==> src/rtl/id_hazard_ctrl.sv <==
// ID-stage hazard controller: shadow EX/MEM/WB destination tracking, stall/bubble/flush
// generation, redirect sequencing and stall/redirect perf counters.
module id_hazard_ctrl #(
  parameter int FWD_EN       = 1,
  parameter int WB_BYPASS    = 1,
  parameter int FLUSH_CYCLES = 1,
  parameter int CNT_W        = 16
) (
  input  logic             i_clk,
  input  logic             i_rst,
  input  logic             i_idValid,
  input  logic [4:0]       i_rdReg1,
  input  logic [4:0]       i_rdReg2,
  input  logic             i_idMemRead,
  input  logic             i_idRegWrite,
  input  logic [4:0]       i_idWrReg,
  input  logic             i_exRedirect,
  output logic             o_stallPC,
  output logic             o_stallIFID,
  output logic             o_bubbleIDEX,
  output logic             o_flushIFID,
  output logic [1:0]       o_state,
  output logic [CNT_W-1:0] o_stallCnt,
  output logic [CNT_W-1:0] o_flushCnt
);

  localparam int FC_W = (FLUSH_CYCLES > 1) ? $clog2(FLUSH_CYCLES + 1) : 1;
  localparam logic [FC_W-1:0] FC_LOAD = FC_W'(FLUSH_CYCLES - 1);

  typedef enum logic [1:0] {
    S_RUN   = 2'b00,
    S_STALL = 2'b01,
    S_FLUSH = 2'b10
  } state_t;

  state_t          r_state;
  logic [FC_W-1:0] r_fcnt;

  // Shadow pipe; mem-read only matters while the instr sits in EX
  logic       r_exV, r_exRw, r_exMr;
  logic [4:0] r_exRd;
  logic       r_memV, r_memRw;
  logic [4:0] r_memRd;
  logic       r_wbV, r_wbRw;
  logic [4:0] r_wbRd;

  logic [CNT_W-1:0] r_stallCnt;
  logic [CNT_W-1:0] r_flushCnt;

  logic w_matchEx, w_matchMem, w_matchWb;
  logic w_hazard, w_redirect, w_flushing, w_stall, w_bubble;

  function automatic logic f_match(input logic v, input logic rw,
                                   input logic [4:0] rd, input logic [4:0] r);
    return v & rw & (rd != 5'd0) & (r != 5'd0) & (rd == r);
  endfunction

  assign w_matchEx  = f_match(r_exV,  r_exRw,  r_exRd,  i_rdReg1) |
                      f_match(r_exV,  r_exRw,  r_exRd,  i_rdReg2);
  assign w_matchMem = f_match(r_memV, r_memRw, r_memRd, i_rdReg1) |
                      f_match(r_memV, r_memRw, r_memRd, i_rdReg2);
  assign w_matchWb  = f_match(r_wbV,  r_wbRw,  r_wbRd,  i_rdReg1) |
                      f_match(r_wbV,  r_wbRw,  r_wbRd,  i_rdReg2);

  always_comb begin
    w_hazard = 1'b0;
    if (i_idValid) begin
      if (FWD_EN != 0)
        w_hazard = w_matchEx & r_exMr;
      else
        w_hazard = w_matchEx | w_matchMem | (w_matchWb & (WB_BYPASS == 0));
    end
  end

  assign w_redirect = i_exRedirect;
  assign w_flushing = w_redirect | (r_state == S_FLUSH);
  assign w_stall    = ~w_flushing & w_hazard;
  assign w_bubble   = w_flushing | w_stall;

  assign o_stallPC    = w_stall;
  assign o_stallIFID  = w_stall;
  assign o_bubbleIDEX = w_bubble;
  assign o_flushIFID  = w_flushing;
  assign o_state      = r_state;
  assign o_stallCnt   = r_stallCnt;
  assign o_flushCnt   = r_flushCnt;

  always_ff @(posedge i_clk) begin
    if (i_rst) begin
      r_state    <= S_RUN;
      r_fcnt     <= '0;
      r_exV      <= 1'b0;
      r_exRw     <= 1'b0;
      r_exMr     <= 1'b0;
      r_exRd     <= 5'd0;
      r_memV     <= 1'b0;
      r_memRw    <= 1'b0;
      r_memRd    <= 5'd0;
      r_wbV      <= 1'b0;
      r_wbRw     <= 1'b0;
      r_wbRd     <= 5'd0;
      r_stallCnt <= '0;
      r_flushCnt <= '0;
    end else begin
      r_wbV   <= r_memV;
      r_wbRw  <= r_memRw;
      r_wbRd  <= r_memRd;
      r_memV  <= r_exV;
      r_memRw <= r_exRw;
      r_memRd <= r_exRd;
      if (i_idValid && !w_bubble) begin
        r_exV  <= 1'b1;
        r_exRw <= i_idRegWrite;
        r_exMr <= i_idMemRead;
        r_exRd <= i_idWrReg;
      end else begin
        r_exV  <= 1'b0;
        r_exRw <= 1'b0;
        r_exMr <= 1'b0;
        r_exRd <= 5'd0;
      end

      if (w_stall)
        r_stallCnt <= r_stallCnt + CNT_W'(1);
      if (w_redirect)
        r_flushCnt <= r_flushCnt + CNT_W'(1);

      // The redirect cycle is itself the first flush cycle, so FLUSH state
      // only covers the remaining FLUSH_CYCLES-1 cycles (r_fcnt counts them).
      if (w_redirect) begin
        r_fcnt  <= FC_LOAD;
        r_state <= (FC_LOAD != '0) ? S_FLUSH : S_RUN;
      end else begin
        case (r_state)
          S_RUN:   if (w_hazard) r_state <= S_STALL;
          S_STALL: if (!w_hazard) r_state <= S_RUN;
          S_FLUSH: begin
            if (r_fcnt <= FC_W'(1)) begin
              r_fcnt  <= '0;
              r_state <= S_RUN;
            end else begin
              r_fcnt <= r_fcnt - FC_W'(1);
            end
          end
          default: r_state <= S_RUN;
        endcase
      end
    end
  end

endmodule

==> config.mk <==
export PLATFORM = asap7
export DESIGN_NAME = id_hazard_ctrl
export DESIGN_NICKNAME = d
export VERILOG_FILES = /design/src/rtl/id_hazard_ctrl.sv
export SDC_FILE = /design/constraint.sdc
export NUM_CORES = 1
export LEC_CHECK = 0
export BUFFER_PORTS_ARGS = -buffer_cell BUFx2_ASAP7_75t_R
export CELL_PAD_IN_SITES_DETAIL_PLACEMENT = 1
export CELL_PAD_IN_SITES_GLOBAL_PLACEMENT = 1
export CORE_MARGIN = 1.2
export CORE_UTILIZATION = 45
export CORNER = TC
export CTS_CLUSTER_DIAMETER = 20
export DETAILED_ROUTE_END_ITERATION = 7
export PLACE_DENSITY_LB_ADDON = 0.1
export SLEW_MARGIN = 20
export SYNTH_ARGS = -nofsm -noshare
export SYNTH_HDL_FRONTEND = slang
export SYNTH_SLANG_ARGS = --single-unit
export TNS_END_PERCENT = 10
==> constraint.sdc <==
# times in ps, capacitances in fF
create_clock -name i_clk -period 460 [get_ports i_clk]
set_clock_uncertainty 15 [all_clocks]
set_input_delay 23 -clock i_clk [delete_from_list [all_inputs] [get_ports i_clk]]
set_output_delay 23 -clock i_clk [all_outputs]
set_load 3 [all_outputs]
# After elaboration in Yosys (flattened, before gate mapping)

Index checks and enable logic that the tools add are counted.

Flip-flop bits (word level): 42
Output and inout bits: 38
Word-level logic and storage cells: 42

Add/sub/neg operators: 2
Equal/unequal tests: 6
Muxes and demuxes: 5
Bitwise gates (word level): 13
Reductions and logical operators: 9

Operator list:

| kind                                                | count |
|---|---|
| adder 16 x 1 -> 16 bit, second input constant       | 2 |
| nonzero test 5 bit                                  | 3 |
| equality test 5 bit                                 | 2 |
| AND 1 bit                                           | 8 |
| 2-to-1 mux 2 bit                                    | 2 |
| inequality test 2 bit, second input constant        | 2 |
| one-hot mux 2 bit (2 select lines)                  | 1 |
| OR reduction 2 bit                                  | 2 |
| bitwise OR 1 bit                                    | 3 |
| equality test 2 x 1 -> 1 bit, second input constant | 1 |
| equality test 2 bit, second input constant          | 1 |
| zero test 2 bit                                     | 1 |
| 2-to-1 mux 1 bit                                    | 2 |
| NOT 1 bit                                           | 2 |
| AND reduction 2 bit                                 | 1 |
| logical AND 1 bit                                   | 1 |
| zero test 1 bit                                     | 1 |

# Longest topological paths before layout

Gate-level depths: netlist of run 1.

Word-level depth: 13
Mapped depth: 6
Depth with buffers taken out: 5

# Worst setup path after synthesis of run 1

No wires, ideal clock.

Path kind: register to output
Start point: register r_exRd[4]
End point: output o_stallPC
Arrival time: 274.2 ps
Data required time: 422.0 ps
Slack: 147.8 ps
Cell stages (with the launch flop): 7
Cell sequence: DFFHQNx1 -> AND5x1 -> OR5x2 -> BUFx6f -> OR3x1 -> INVx1 -> BUFx2

Word-level cells in the longest chain between the ends: 8

RTL lines:

| what                   | line | source |
|---|---|---|
| start, declared        | 41   | `logic [4:0] r_exRd;` |
| start signal, assigned | 115  | `r_exRd <= i_idWrReg;` |
| nonzero test 5 bit     | 55   | `return v & rw & (rd != 5'd0) & (r != 5'd0) & (rd == r);` |
| AND 1 bit (3 in a row) | 55   |  |
| bitwise OR 1 bit (*)   | 58   | `assign w_matchEx = f_match(r_exV, r_exRw, r_exRd, i_rdReg1) \|` |
| AND 1 bit (*)          | 69   | `w_hazard = w_matchEx & r_exMr;` |
| 2-to-1 mux 1 bit (*)   | 67   | `if (i_idValid) begin` |
| AND 1 bit (*)          | 77   | `assign w_stall = ~w_flushing & w_hazard;` |
| end, declared          | 18   | `output logic o_stallPC,` |

Every way passes the cells marked *; elsewhere a longest branch is shown, timed or not.

# Final worst setup path of run 1

Start point: register r_exRd[1]
End point: output o_bubbleIDEX

Word-level cells in the longest chain between the ends: 9

RTL lines:

| what                   | line | source |
|---|---|---|
| nonzero test 5 bit     | 55   |  |
| AND 1 bit (3 in a row) | 55   |  |
| bitwise OR 1 bit (*)   | 58   |  |
| AND 1 bit (*)          | 69   |  |
| 2-to-1 mux 1 bit (*)   | 67   |  |
| AND 1 bit (*)          | 77   |  |
| bitwise OR 1 bit (*)   | 78   | `assign w_bubble = w_flushing \| w_stall;` |
| end, declared          | 20   | `output logic o_bubbleIDEX,` |

Marked as above.

==> metrics.cfg, run 1 <==
[job]
drv_cap=0

[logic_synthesis]
yosysUniqueCellTypes=29
yosysTopAreaCell=DFFHQNx1
synth_flop_cell=DFFHQNx1
synth_area_leaders=DFFHQNx1 39%, OR3x1 7.7%, OAI21x1 7.2%
yosysTopAreaCellShare=0.3903
avgSynthCellArea_um2=0.1271
synth_area_um2=30.63
synthArstFlopShare=0
ys_seq_area_frac=0.3903
synth-seq-cells=41
yosysWarnings=1
synth_cells=241
synth_nets=262

[global_route]
grt_overflow=0
grt_util_m2=0.1504
first_global_vias=2365
grt_use_m3=0.1554
grt.busiest_layer=M3
grt_usage=0.07566
use_m4=0.03407
grt_pass1_wl_um=1088
grt_max_degree=22

[worst_setup_path]
r2r_slack_ps=109
worstPathArrival_ps=373
path_cells=XOR2x2 > OA211x2 > AOI22x1 > OA21x2 > INVx1 > BUFx2
worstPathMaxFanout=17
r2r-start=r_exRd[1]
r2r_end=r_exRd[2]
path_buf_inv=2
ff2ff_path_depth=6
crit_type=register to output pin
worstSetupEndpointType=output pin
cp_slowest_cell=DFFHQNx1
critical_path.max_stage_delay_ps=73
path_delay_family=compound AO/OA/AOI/OAI gates
worstSetupStartpointType=register
cp.required_ps=422

[placement]
detailed_place.area_um2=35.72
pre_cts_slack_ps=120.3
port_buffers=57
dp_hpwl_um=466
gp_congestion=0.5123

[drt]
ant_nets=0
m2_length_um=252
dr_wl_m4_um=61
routed_wirelength_um=680
wl_per_cell_um=1.794
drc=0
routed-via-count=2384
avgViaCountPerCell=6.290
dr.first_iter.drc_count=28
drt_first_pass_iters=4
wl_m3_um=331

[sta]
fmax_mhz=2433
finalSetupViolCount=0
worst_pin_slew_ps=167.8
finalCritPeriodShare=0.8936
rsz0062_at_grt=no
fin_ws_ps=48.95
slew_headroom=0.4758
final-hold-violation-count=0
drv_slew=0
fin_crit_ps=411.1
setup_tns_ps=0

[final_layout]
fin_area_um2=38.27
final_cell_mix=86 x BUFx2, 41 x DFFHQNx1, 39 x INVx1, 27 x OR3x1, 19 x OAI21x1
seq_area_um2=11.96
syn_to_final_growth_pct=24.94
final_common_cell=BUFx2
n_fill_cell=510
drive_gt1_frac=0.3918
diodes=0
nets=339
multi_input_area_um2=15.69

[min_path]
hold_path.class=input pin to register
min_from=i_exRedirect
min_to=o_state[0]
hold_depth=4

[clocking]
h-tree-depth=2
cts_made_buffers=5
clk_latency_ps=55
cts_tree=built
numClockSinks=41
cts.clk_slew.worst_paths_ps=38
clockRootBuffer=BUFx2
clockBufferDepth=2

[power]
p_clk_frac=0.327
ir_drop_mv=1.378
power_frac_seq=0.559
p_int_uw=144.9
power_density_mw_per_mm2=5000
p_sw_uw=46.43
swShare=0.2426
leakage_uw=0.03489
combPwrFrac=0.113

[floorplan]
io-pin-count=59
fp.dieW_um=10.65
start_util=0.4608
dieArea_um2=113.4
fp.dieH_um=10.65
rows=30
core_um2=66.48

[outcome]
run_status=completed

==> through the flow <==
step	total power, µW	util	hold WS [ps]	instances
6_report	191.4	0.5757	2.782	379
4_1_cts	191.4	0.5746	1.393	378
2_1_floorplan	125.2	-	9.852	241
3_3_place_gp	130.2	0.5373	26.81	347
5_1_grt	196.5	0.5757	0.6823	379
3_5_place_dp	130.2	0.5373	27.06	347
==> cell usage after synthesis, drive strengths merged, types with 3 or more instances <==
master  count
OAI21      19
AND3       18
BUF        12
NOR2        3
OA211       4
INV        41
AND2        7
OR3        27
NAND2       4
AOI21      15
XOR2       10
OR5         7
OR4        12
XNOR2       5
AO21        5
DFFHQN     41
==> layer usage <==
layer	part of all wire	vias to the layer above
M7	0	-
M6	0	0
M5	0.050	0
M4	0.090	37
M3	0.49	113
M2	0.37	1260
M1	-	974
==> worst min-delay path, stage by stage <==
cell	delay [ps]
BUFx2	14
BUFx2	29
OR4x1	20
INVx1	7
==> sequential cells by signal (all words and copies together), names as in the netlist <==
register / count
o_flushCnt: 16
o_stallCnt: 16
o_state: 1
r_exMr: 1
r_exRd: 5
r_exRw: 1
r_exV: 1
==> final cells by class <==
type                            instances  area share
Multi-Input combinational cell        146      0.4099
Sequential cell                        41      0.3124
Timing Repair Buffer                   82      0.1581
Inverter                               41     0.05181
Tap cell                               60     0.04571
Clock buffer                            8     0.02095
Tie cell                                1    0.001143
==> worst max path at each step <==
stage                     cells after the start  slack, ps      start            to
after floorplan                               6        148  r_exRd[4]     o_stallPC
after global placement                        6        122  r_exRd[1]  o_bubbleIDEX
after detailed placement                      6        120  r_exRd[1]  o_bubbleIDEX
after CTS                                     6         52  r_exRd[1]  o_bubbleIDEX
after global routing                          6         35  r_exRd[1]  o_bubbleIDEX
final                                         6         49  r_exRd[1]  o_bubbleIDEX
==> power groups by stage <==
stage                     logic [µW]  clock network (µW)  registers, µW
final                           21.7                62.7            107
after global routing            22.6                66.9            107
after CTS                       21.2                63.2            107
after detailed placement        18.4                   0            112
after global placement          18.4                   0            112
after floorplan                 13.6                   0            112
==> kinds of logic after synthesis <==
| kind of cell | share of synthesized area |
|---|---|
| buffers and inverters | 0.09614 |
| flip-flops | 0.3903 |
| XOR/XNOR | 0.07853 |
| AO/OA/AOI/OAI | 0.1775 |
| AND/OR/NAND/NOR | 0.2561 |
| other | 0.001428 |
==> repair_timing <==
| item | 4_1_cts | 5_1_grt |
|---|---|---|
| endpoints found under the hold margin | 21 | 1 |
| hold buffers | 23 | 1 |
| resized for setup | 0 | 0 |
| setup buffers | 0 | 0 |
Power figures use the tool's default switching activity.
==> run 2: changes to the inputs <==
--- a/config.mk
+++ b/config.mk
@@ -5,15 +5,16 @@
 export SDC_FILE = /design/constraint.sdc
 export NUM_CORES = 1
 export LEC_CHECK = 0
+export ABC_AREA = 1
 export BUFFER_PORTS_ARGS = -buffer_cell BUFx2_ASAP7_75t_R
 export CELL_PAD_IN_SITES_DETAIL_PLACEMENT = 1
 export CELL_PAD_IN_SITES_GLOBAL_PLACEMENT = 1
 export CORE_MARGIN = 1.2
-export CORE_UTILIZATION = 45
+export CORE_UTILIZATION = 42
 export CORNER = TC
 export CTS_CLUSTER_DIAMETER = 20
 export DETAILED_ROUTE_END_ITERATION = 7
-export PLACE_DENSITY_LB_ADDON = 0.1
+export PLACE_DENSITY_LB_ADDON = 0.05
 export SLEW_MARGIN = 20
 export SYNTH_ARGS = -nofsm -noshare
 export SYNTH_HDL_FRONTEND = slang
==> constraint.sdc (replaced) <==
# times in ps, capacitances in fF
create_clock -name i_clk -period 470 [get_ports i_clk]
set_clock_uncertainty 15 [all_clocks]
set_input_delay 23.5 -clock i_clk [delete_from_list [all_inputs] [get_ports i_clk]]
set_output_delay 23.5 -clock i_clk [all_outputs]
set_load 3 [all_outputs]
==> run 2 against run 1 <==
Compared with the run above: non-clock buffer count is 4 lower; synthesized cell count increased by 17%; sequential cell count unchanged; critical endpoint is now o_stallIFID; largest cell class unchanged.
==> metrics.cfg, run 2 <==
[outcome]
run_status=completed

[drt]
dr.first_iter.drc_count=33
drt_first_pass_iters=3
wl_per_cell_um=1.538
ant_nets=0
drc=0
routed-via-count=2353
avgViaCountPerCell=5.523
routed_wirelength_um=655

[floorplan]
fp.dieW_um=11.47
start_util=0.4297
rows=33
io-pin-count=59
dieArea_um2=131.5
fp.dieH_um=11.47
core_um2=80.35

[global_route]
first_global_vias=2486
grt_usage=0.06293
grt_overflow=0
grt_max_degree=21
grt_pass1_wl_um=1108

[worst_setup_path]
ff2ff_path_depth=9
cp.required_ps=432
crit_end=o_stallIFID
worstPathArrival_ps=325
worstSetupEndpointType=output pin
worstSetupStartpointType=register
r2r_end=o_stallCnt[12]
r2r_slack_ps=133
crit_type=register to output pin
r2r-start=r_exRd[4]
crit_path_start=r_exRd[4]
worstPathMaxFanout=20

[final_layout]
syn_to_final_growth_pct=21.92
diodes=0
nets=380
n_fill_cell=602
drive_gt1_frac=0.3306
final_cell_mix=83 x BUFx2, 50 x INVx1, 48 x NAND2x1, 41 x DFFHQNx1, 34 x NOR2x1
final_common_cell=BUFx2

[sta]
fin_crit_ps=363.7
setup_tns_ps=0
slew_headroom=0.5609
finalCritPeriodShare=0.7738
rsz0062_at_grt=no
drv_slew=0
finalSetupViolCount=0
worst_pin_slew_ps=140.5
final-hold-violation-count=0
fmax_mhz=2750

[clocking]
h-tree-depth=2
clk_latency_ps=54
clockRootBuffer=BUFx2
cts_tree=built
clockBufferDepth=2
cts.clk_slew.worst_paths_ps=38
cts_made_buffers=5
numClockSinks=41
ctsResizeCount=0

[min_path]
hold_path.class=input pin to register

[logic_synthesis]
synth_area_leaders=DFFHQNx1 35%, NAND2x1 12%, NOR2x1 8.6%
synth_flop_cell=DFFHQNx1
avgSynthCellArea_um2=0.1224
synth_cells=282
synth_commonest_cells=50 x INVx1, 48 x NAND2x1, 41 x DFFHQNx1, 34 x NOR2x1, 19 x AOI21x1
synth_area_um2=34.53
synth-seq-cells=41
yosysUniqueCellTypes=26
yosysWarnings=1
synth_nets=303
yosysTopAreaCell=DFFHQNx1
synth_most_common_cell=INVx1
synthArstFlopShare=0
yosysTopAreaCellShare=0.3463
ys_seq_area_frac=0.3463

[placement]
dp_hpwl_um=488.9
port_buffers=57
gp_congestion=0.5253

[power]
power_density_mw_per_mm2=4403
p_sw_uw=44.99
power_frac_seq=0.563
p_int_uw=140.3
p_clk_frac=0.332
ir_drop_mv=1.561
total_power_uw=185.4
leakage_uw=0.03634
swShare=0.2428
combPwrFrac=0.105

[job]
drv_cap=0

run 2: changes by cell type in the layout (fill, tap and decap cells not counted), sizes merged, moves of 5 or more:
cell	change
NAND2	+44
NOR2	+32
OR3	-21
OAI21	-13
OR4	-11
INV	+10
NAND3	+7
OR5	-7
XOR2	+7
NOR3	+5
run 2: through the flow:
step	utilization	setup slack, ps	hold slack [ps]	instance area, µm²	cells
final	0.5239	106.3	3.113	42.09	426
after CTS	0.5220	104.6	0.06441	41.95	424
after detailed placement	0.4948	141.8	32.31	39.76	397
after global placement	0.4948	148.1	31.83	39.76	397
after floorplan	-	183.6	13.73	34.53	282
after global routing	0.5239	92.16	0.1852	42.09	426
run 2: worst max-delay path: stages (launching register included):
cell and delay, ps:
DFFHQNx1 74, XNOR2x1 31, NOR2x1 14, NAND2x1 14
NOR2x1 14, OAI21x1 22, NOR2x2 53, BUFx2 46
run 2: layout make-up:
| cell class | instances | area, µm² | area share |
|---|---|---|---|
| Inverter | 51 | 2.289 | 0.05438 |
| Multi-Input combinational cell | 181 | 19.39 | 0.4607 |
| Sequential cell | 41 | 11.96 | 0.2840 |
| Clock buffer | 8 | 0.8019 | 0.01905 |
| Timing Repair Buffer | 78 | 5.686 | 0.1351 |
| Tie cell | 1 | 0.04374 | 0.001039 |
| Tap cell | 66 | 1.925 | 0.04572 |
run 2: per-layer routing:
layer  global-route usage  wire (µm)  up-vias
M6                      0          0        0
M4                0.02244         38       40
M3                 0.1243        297       78
M5                0.02749         38        2
M1                      -          -     1008
M2                 0.1328        281     1225
M7                      0          0        -
run 2: logic make-up (layout without fill, tap and decap cells):
| logic type | count (synthesis) | after routing | share of synthesized area |
|---|---|---|---|
| buffers and inverters | 59 | 137 | 0.09079 |
| AOI/OAI and AO/OA | 33 | 33 | 0.1090 |
| other | 1 | 1 | 0.001267 |
| and+or+nand+nor | 125 | 125 | 0.3450 |
| DFF | 41 | 41 | 0.3463 |
| xor gates and xnor gates | 23 | 23 | 0.1077 |
run 2: power by group through the flow:
stage | sequential, µW | combinational [µW] | clock [µW]
after global routing | 104 | 20.5 | 66.4
after floorplan | 109 | 11.3 | 0
final | 104 | 19.4 | 61.5
after global placement | 109 | 16.5 | 0
after CTS | 104 | 19.2 | 63.3
after detailed placement | 109 | 16.5 | 0
run 2: repair_timing:
action	in CTS	in global routing
setup endpoints to repair	0	0
hold buffers	19	2
hold endpoints to repair	13	2
setup buffers	0	0
run 2: worst min-delay path by stage:
stage / cells past startpoint / endpoint / startpoint
floorplan: 2 / r_exMr / i_idMemRead
global placement: 3 / r_exRd[3] / i_idWrReg[3]
detailed placement: 3 / r_exRd[2] / i_idWrReg[2]
CTS: 5 / r_exRd[2] / i_idWrReg[2]
global route: 5 / r_exMr / i_idMemRead
finish: 5 / r_exRw / i_idRegWrite
==> run 3: changes to the inputs <==
--- a/config.mk
+++ b/config.mk
@@ -5,12 +5,12 @@
 export SDC_FILE = /design/constraint.sdc
 export NUM_CORES = 1
 export LEC_CHECK = 0
-export ABC_AREA = 1
+export ABC_AREA = 0
 export BUFFER_PORTS_ARGS = -buffer_cell BUFx2_ASAP7_75t_R
 export CELL_PAD_IN_SITES_DETAIL_PLACEMENT = 1
 export CELL_PAD_IN_SITES_GLOBAL_PLACEMENT = 1
 export CORE_MARGIN = 1.2
-export CORE_UTILIZATION = 42
+export CORE_UTILIZATION = 38
 export CORNER = TC
 export CTS_CLUSTER_DIAMETER = 20
 export DETAILED_ROUTE_END_ITERATION = 7
==> constraint.sdc (replaced) <==
# times in ps, capacitances in fF
create_clock -name i_clk -period 310 [get_ports i_clk]
set_clock_uncertainty 15 [all_clocks]
set_input_delay 15.5 -clock i_clk [delete_from_list [all_inputs] [get_ports i_clk]]
set_output_delay 15.5 -clock i_clk [all_outputs]
set_load 3 [all_outputs]
==> run 3 against run 2 <==
Compared with the run above: the run now ends with setup timing unresolved; hold slack improved by 2.0 ps; first-iteration DRC count rose by 48%; sequential cell count did not move; non-clock buffer count rose by 31; design area fell by 3.6%; final cell count fell by 4.0%.
==> metrics.cfg, run 3 (synthesized netlist as in run 1, its figures left out) <==
[outcome]
run_status=complete, but fails checks
violations=setup timing

[sta]
fin_crit_ps=321.2
fmax_mhz=3113
rsz0062_at_grt=yes
slew_headroom=0.7546
final-hold-violation-count=0
setup_tns_ps=-29.95
fin_ws_ps=-11.21
finalSetupViolCount=3
drv_slew=0
finalCritPeriodShare=1.036
worst_pin_slew_ps=78.51

[final_layout]
nets=366
final_core_util=0.5273
syn_to_final_growth_pct=32.51
n_fill_cell=592
final_common_cell=BUFx2
final_cell_mix=86 x BUFx2, 41 x DFFHQNx1, 39 x INVx1, 27 x OR3x1, 26 x BUFx3
drive_gt1_frac=0.4377
diodes=0

[global_route]
grt_util_m2=0.1332
grt_max_degree=22
first_global_vias=2559
grt.busiest_layer=M2
grt_pass1_wl_um=1089
grt_use_m3=0.1328
use_m4=0.02635
grt_overflow=0
grt_usage=0.06490

[worst_setup_path]
critPathMostFrequentCell=BUFx3
cp_slowest_cell=DFFHQNx1
critical_path.max_stage_delay_ps=58
worstSetupStartpointType=register
r2r_end=o_stallCnt[3]
r2r_slack_ps=9
crit_type=register to output pin
ff2ff_path_depth=6
cp.required_ps=280
r2r-start=r_exRd[4]
worstPathMaxFanout=3
worstSetupEndpointType=output pin
path_cells=BUFx3 > XOR2x2 > AND3x1 > AOI22x1 > OR3x1 > INVx1 > BUFx3
path_delay_family=buffers and inverters
worstPathArrival_ps=291
path_buf_inv=3

[min_path]
min_to=o_flushCnt[1]
hold_depth=4
hold_path.class=input pin to register
min_from=i_exRedirect

[drt]
dr.first_iter.drc_count=49
wl_per_cell_um=1.599
ant_nets=0
drt_first_pass_iters=3
routed-via-count=2452
avgViaCountPerCell=5.995
drc=0
routed_wirelength_um=654

[placement]
dp_hpwl_um=494.2
port_buffers=57
gp_congestion=0.5473

[clocking]
h-tree-depth=2
numClockSinks=41
clockBufferDepth=2
cts.clk_slew.worst_paths_ps=36
cts_tree=built
cts_made_buffers=5
clk_latency_ps=54
clockRootBuffer=BUFx2

[floorplan]
fp.dieH_um=11.38
start_util=0.3979
fp.dieW_um=11.38
rows=32
core_um2=76.98
io-pin-count=59
dieArea_um2=129.5

[power]
total_power_uw=274.6
ir_drop_mv=1.812
leakage_uw=0.03956
power_density_mw_per_mm2=6765

[job]
drv_cap=0

-- run 3: changes by cell type in the layout (fill, tap and decap cells not counted), moves of 4 or more --
cell     delta
OR5x1       +6
AOI21x1     -4
NAND2x1    -44
OR3x1      +21
OR4x1      +10
NAND3x1     -7
NOR3x1      -5
OAI21x1    +13
AND3x1      +4
BUFx3      +26
INVx1      -11
XOR2x2      -7
NOR2x1     -31
-- run 3: area by class of cell --
type,count,area [µm²],share of cell area
tap,64,1.866,0.04598
inverter,41,1.983,0.04885
timing repair buffer,109,8.413,0.2073
clock inverter,1,0.07290,0.001796
tie,1,0.04374,0.001078
sequential,41,11.96,0.2945
multi-input combinational,146,15.69,0.3865
clock buffer,6,0.5686,0.01401
-- run 3: power breakdown --
part | total, µW | switching [µW] | leakage (µW) | internal (µW)
combinational | 35.6 | 16.7 | 0.0298 | 18.9
sequential | 158 | 0.945 | 0.00900 | 157
clock | 81.0 | 49.6 | 0.000725 | 31.4
total | 275 | 67.2 | 0.0396 | 207
-- run 3: how the worst max path moves through the flow --
stage	from	endpoint	slack [ps]	cells past startpoint
6_report	r_exRd[4]	o_stallPC	-11	7
5_1_grt	r_exRd[1]	o_stallPC	-23	7
3_5_place_dp	r_exRd[3]	o_stallCnt[9]	14	5
3_3_place_gp	r_exRd[4]	o_stallCnt[3]	16	5
4_1_cts	r_exRd[3]	o_stallIFID	-10	7
2_1_floorplan	r_exRd[4]	o_stallCnt[11]	1	6
-- run 3: stage by stage --
| step | cell area, µm² | hold slack, ps | worst slack [ps] | instances |
|---|---|---|---|---|
| after global placement | 37.62 | 19.96 | 16.47 | 372 |
| final | 40.59 | 5.099 | -11.21 | 409 |
| after detailed placement | 37.62 | 20.06 | 13.61 | 372 |
| after floorplan | 30.63 | 2.352 | 1.342 | 241 |
| after CTS | 40.53 | 3.725 | -9.536 | 409 |
| after global routing | 40.59 | 3.656 | -23.22 | 409 |
-- run 3: worst reg2reg max path, stage delays in order, from the launching register on --
cell and delay (ps):
DFFHQNx1 58, AND5x1 30, OR5x2 50, BUFx3 31
OR5x1 56, OR3x1 33, AOI21x1 14
-- run 3: layer usage --
metal	up-vias	wire length [µm]
M3	87	313
M5	0	34
M6	0	0
M1	1027	-
M2	1299	257
M7	-	0
M4	39	49
-- run 3: what timing repair did --
action | in CTS | in global routing
pin swaps | 3 | 0
setup buffers | 4 | 0
gates resized for setup | 2 | 2
setup endpoints to repair | 3 | 12
endpoints found under the hold margin | 22 | 0
hold buffers | 26 | 0
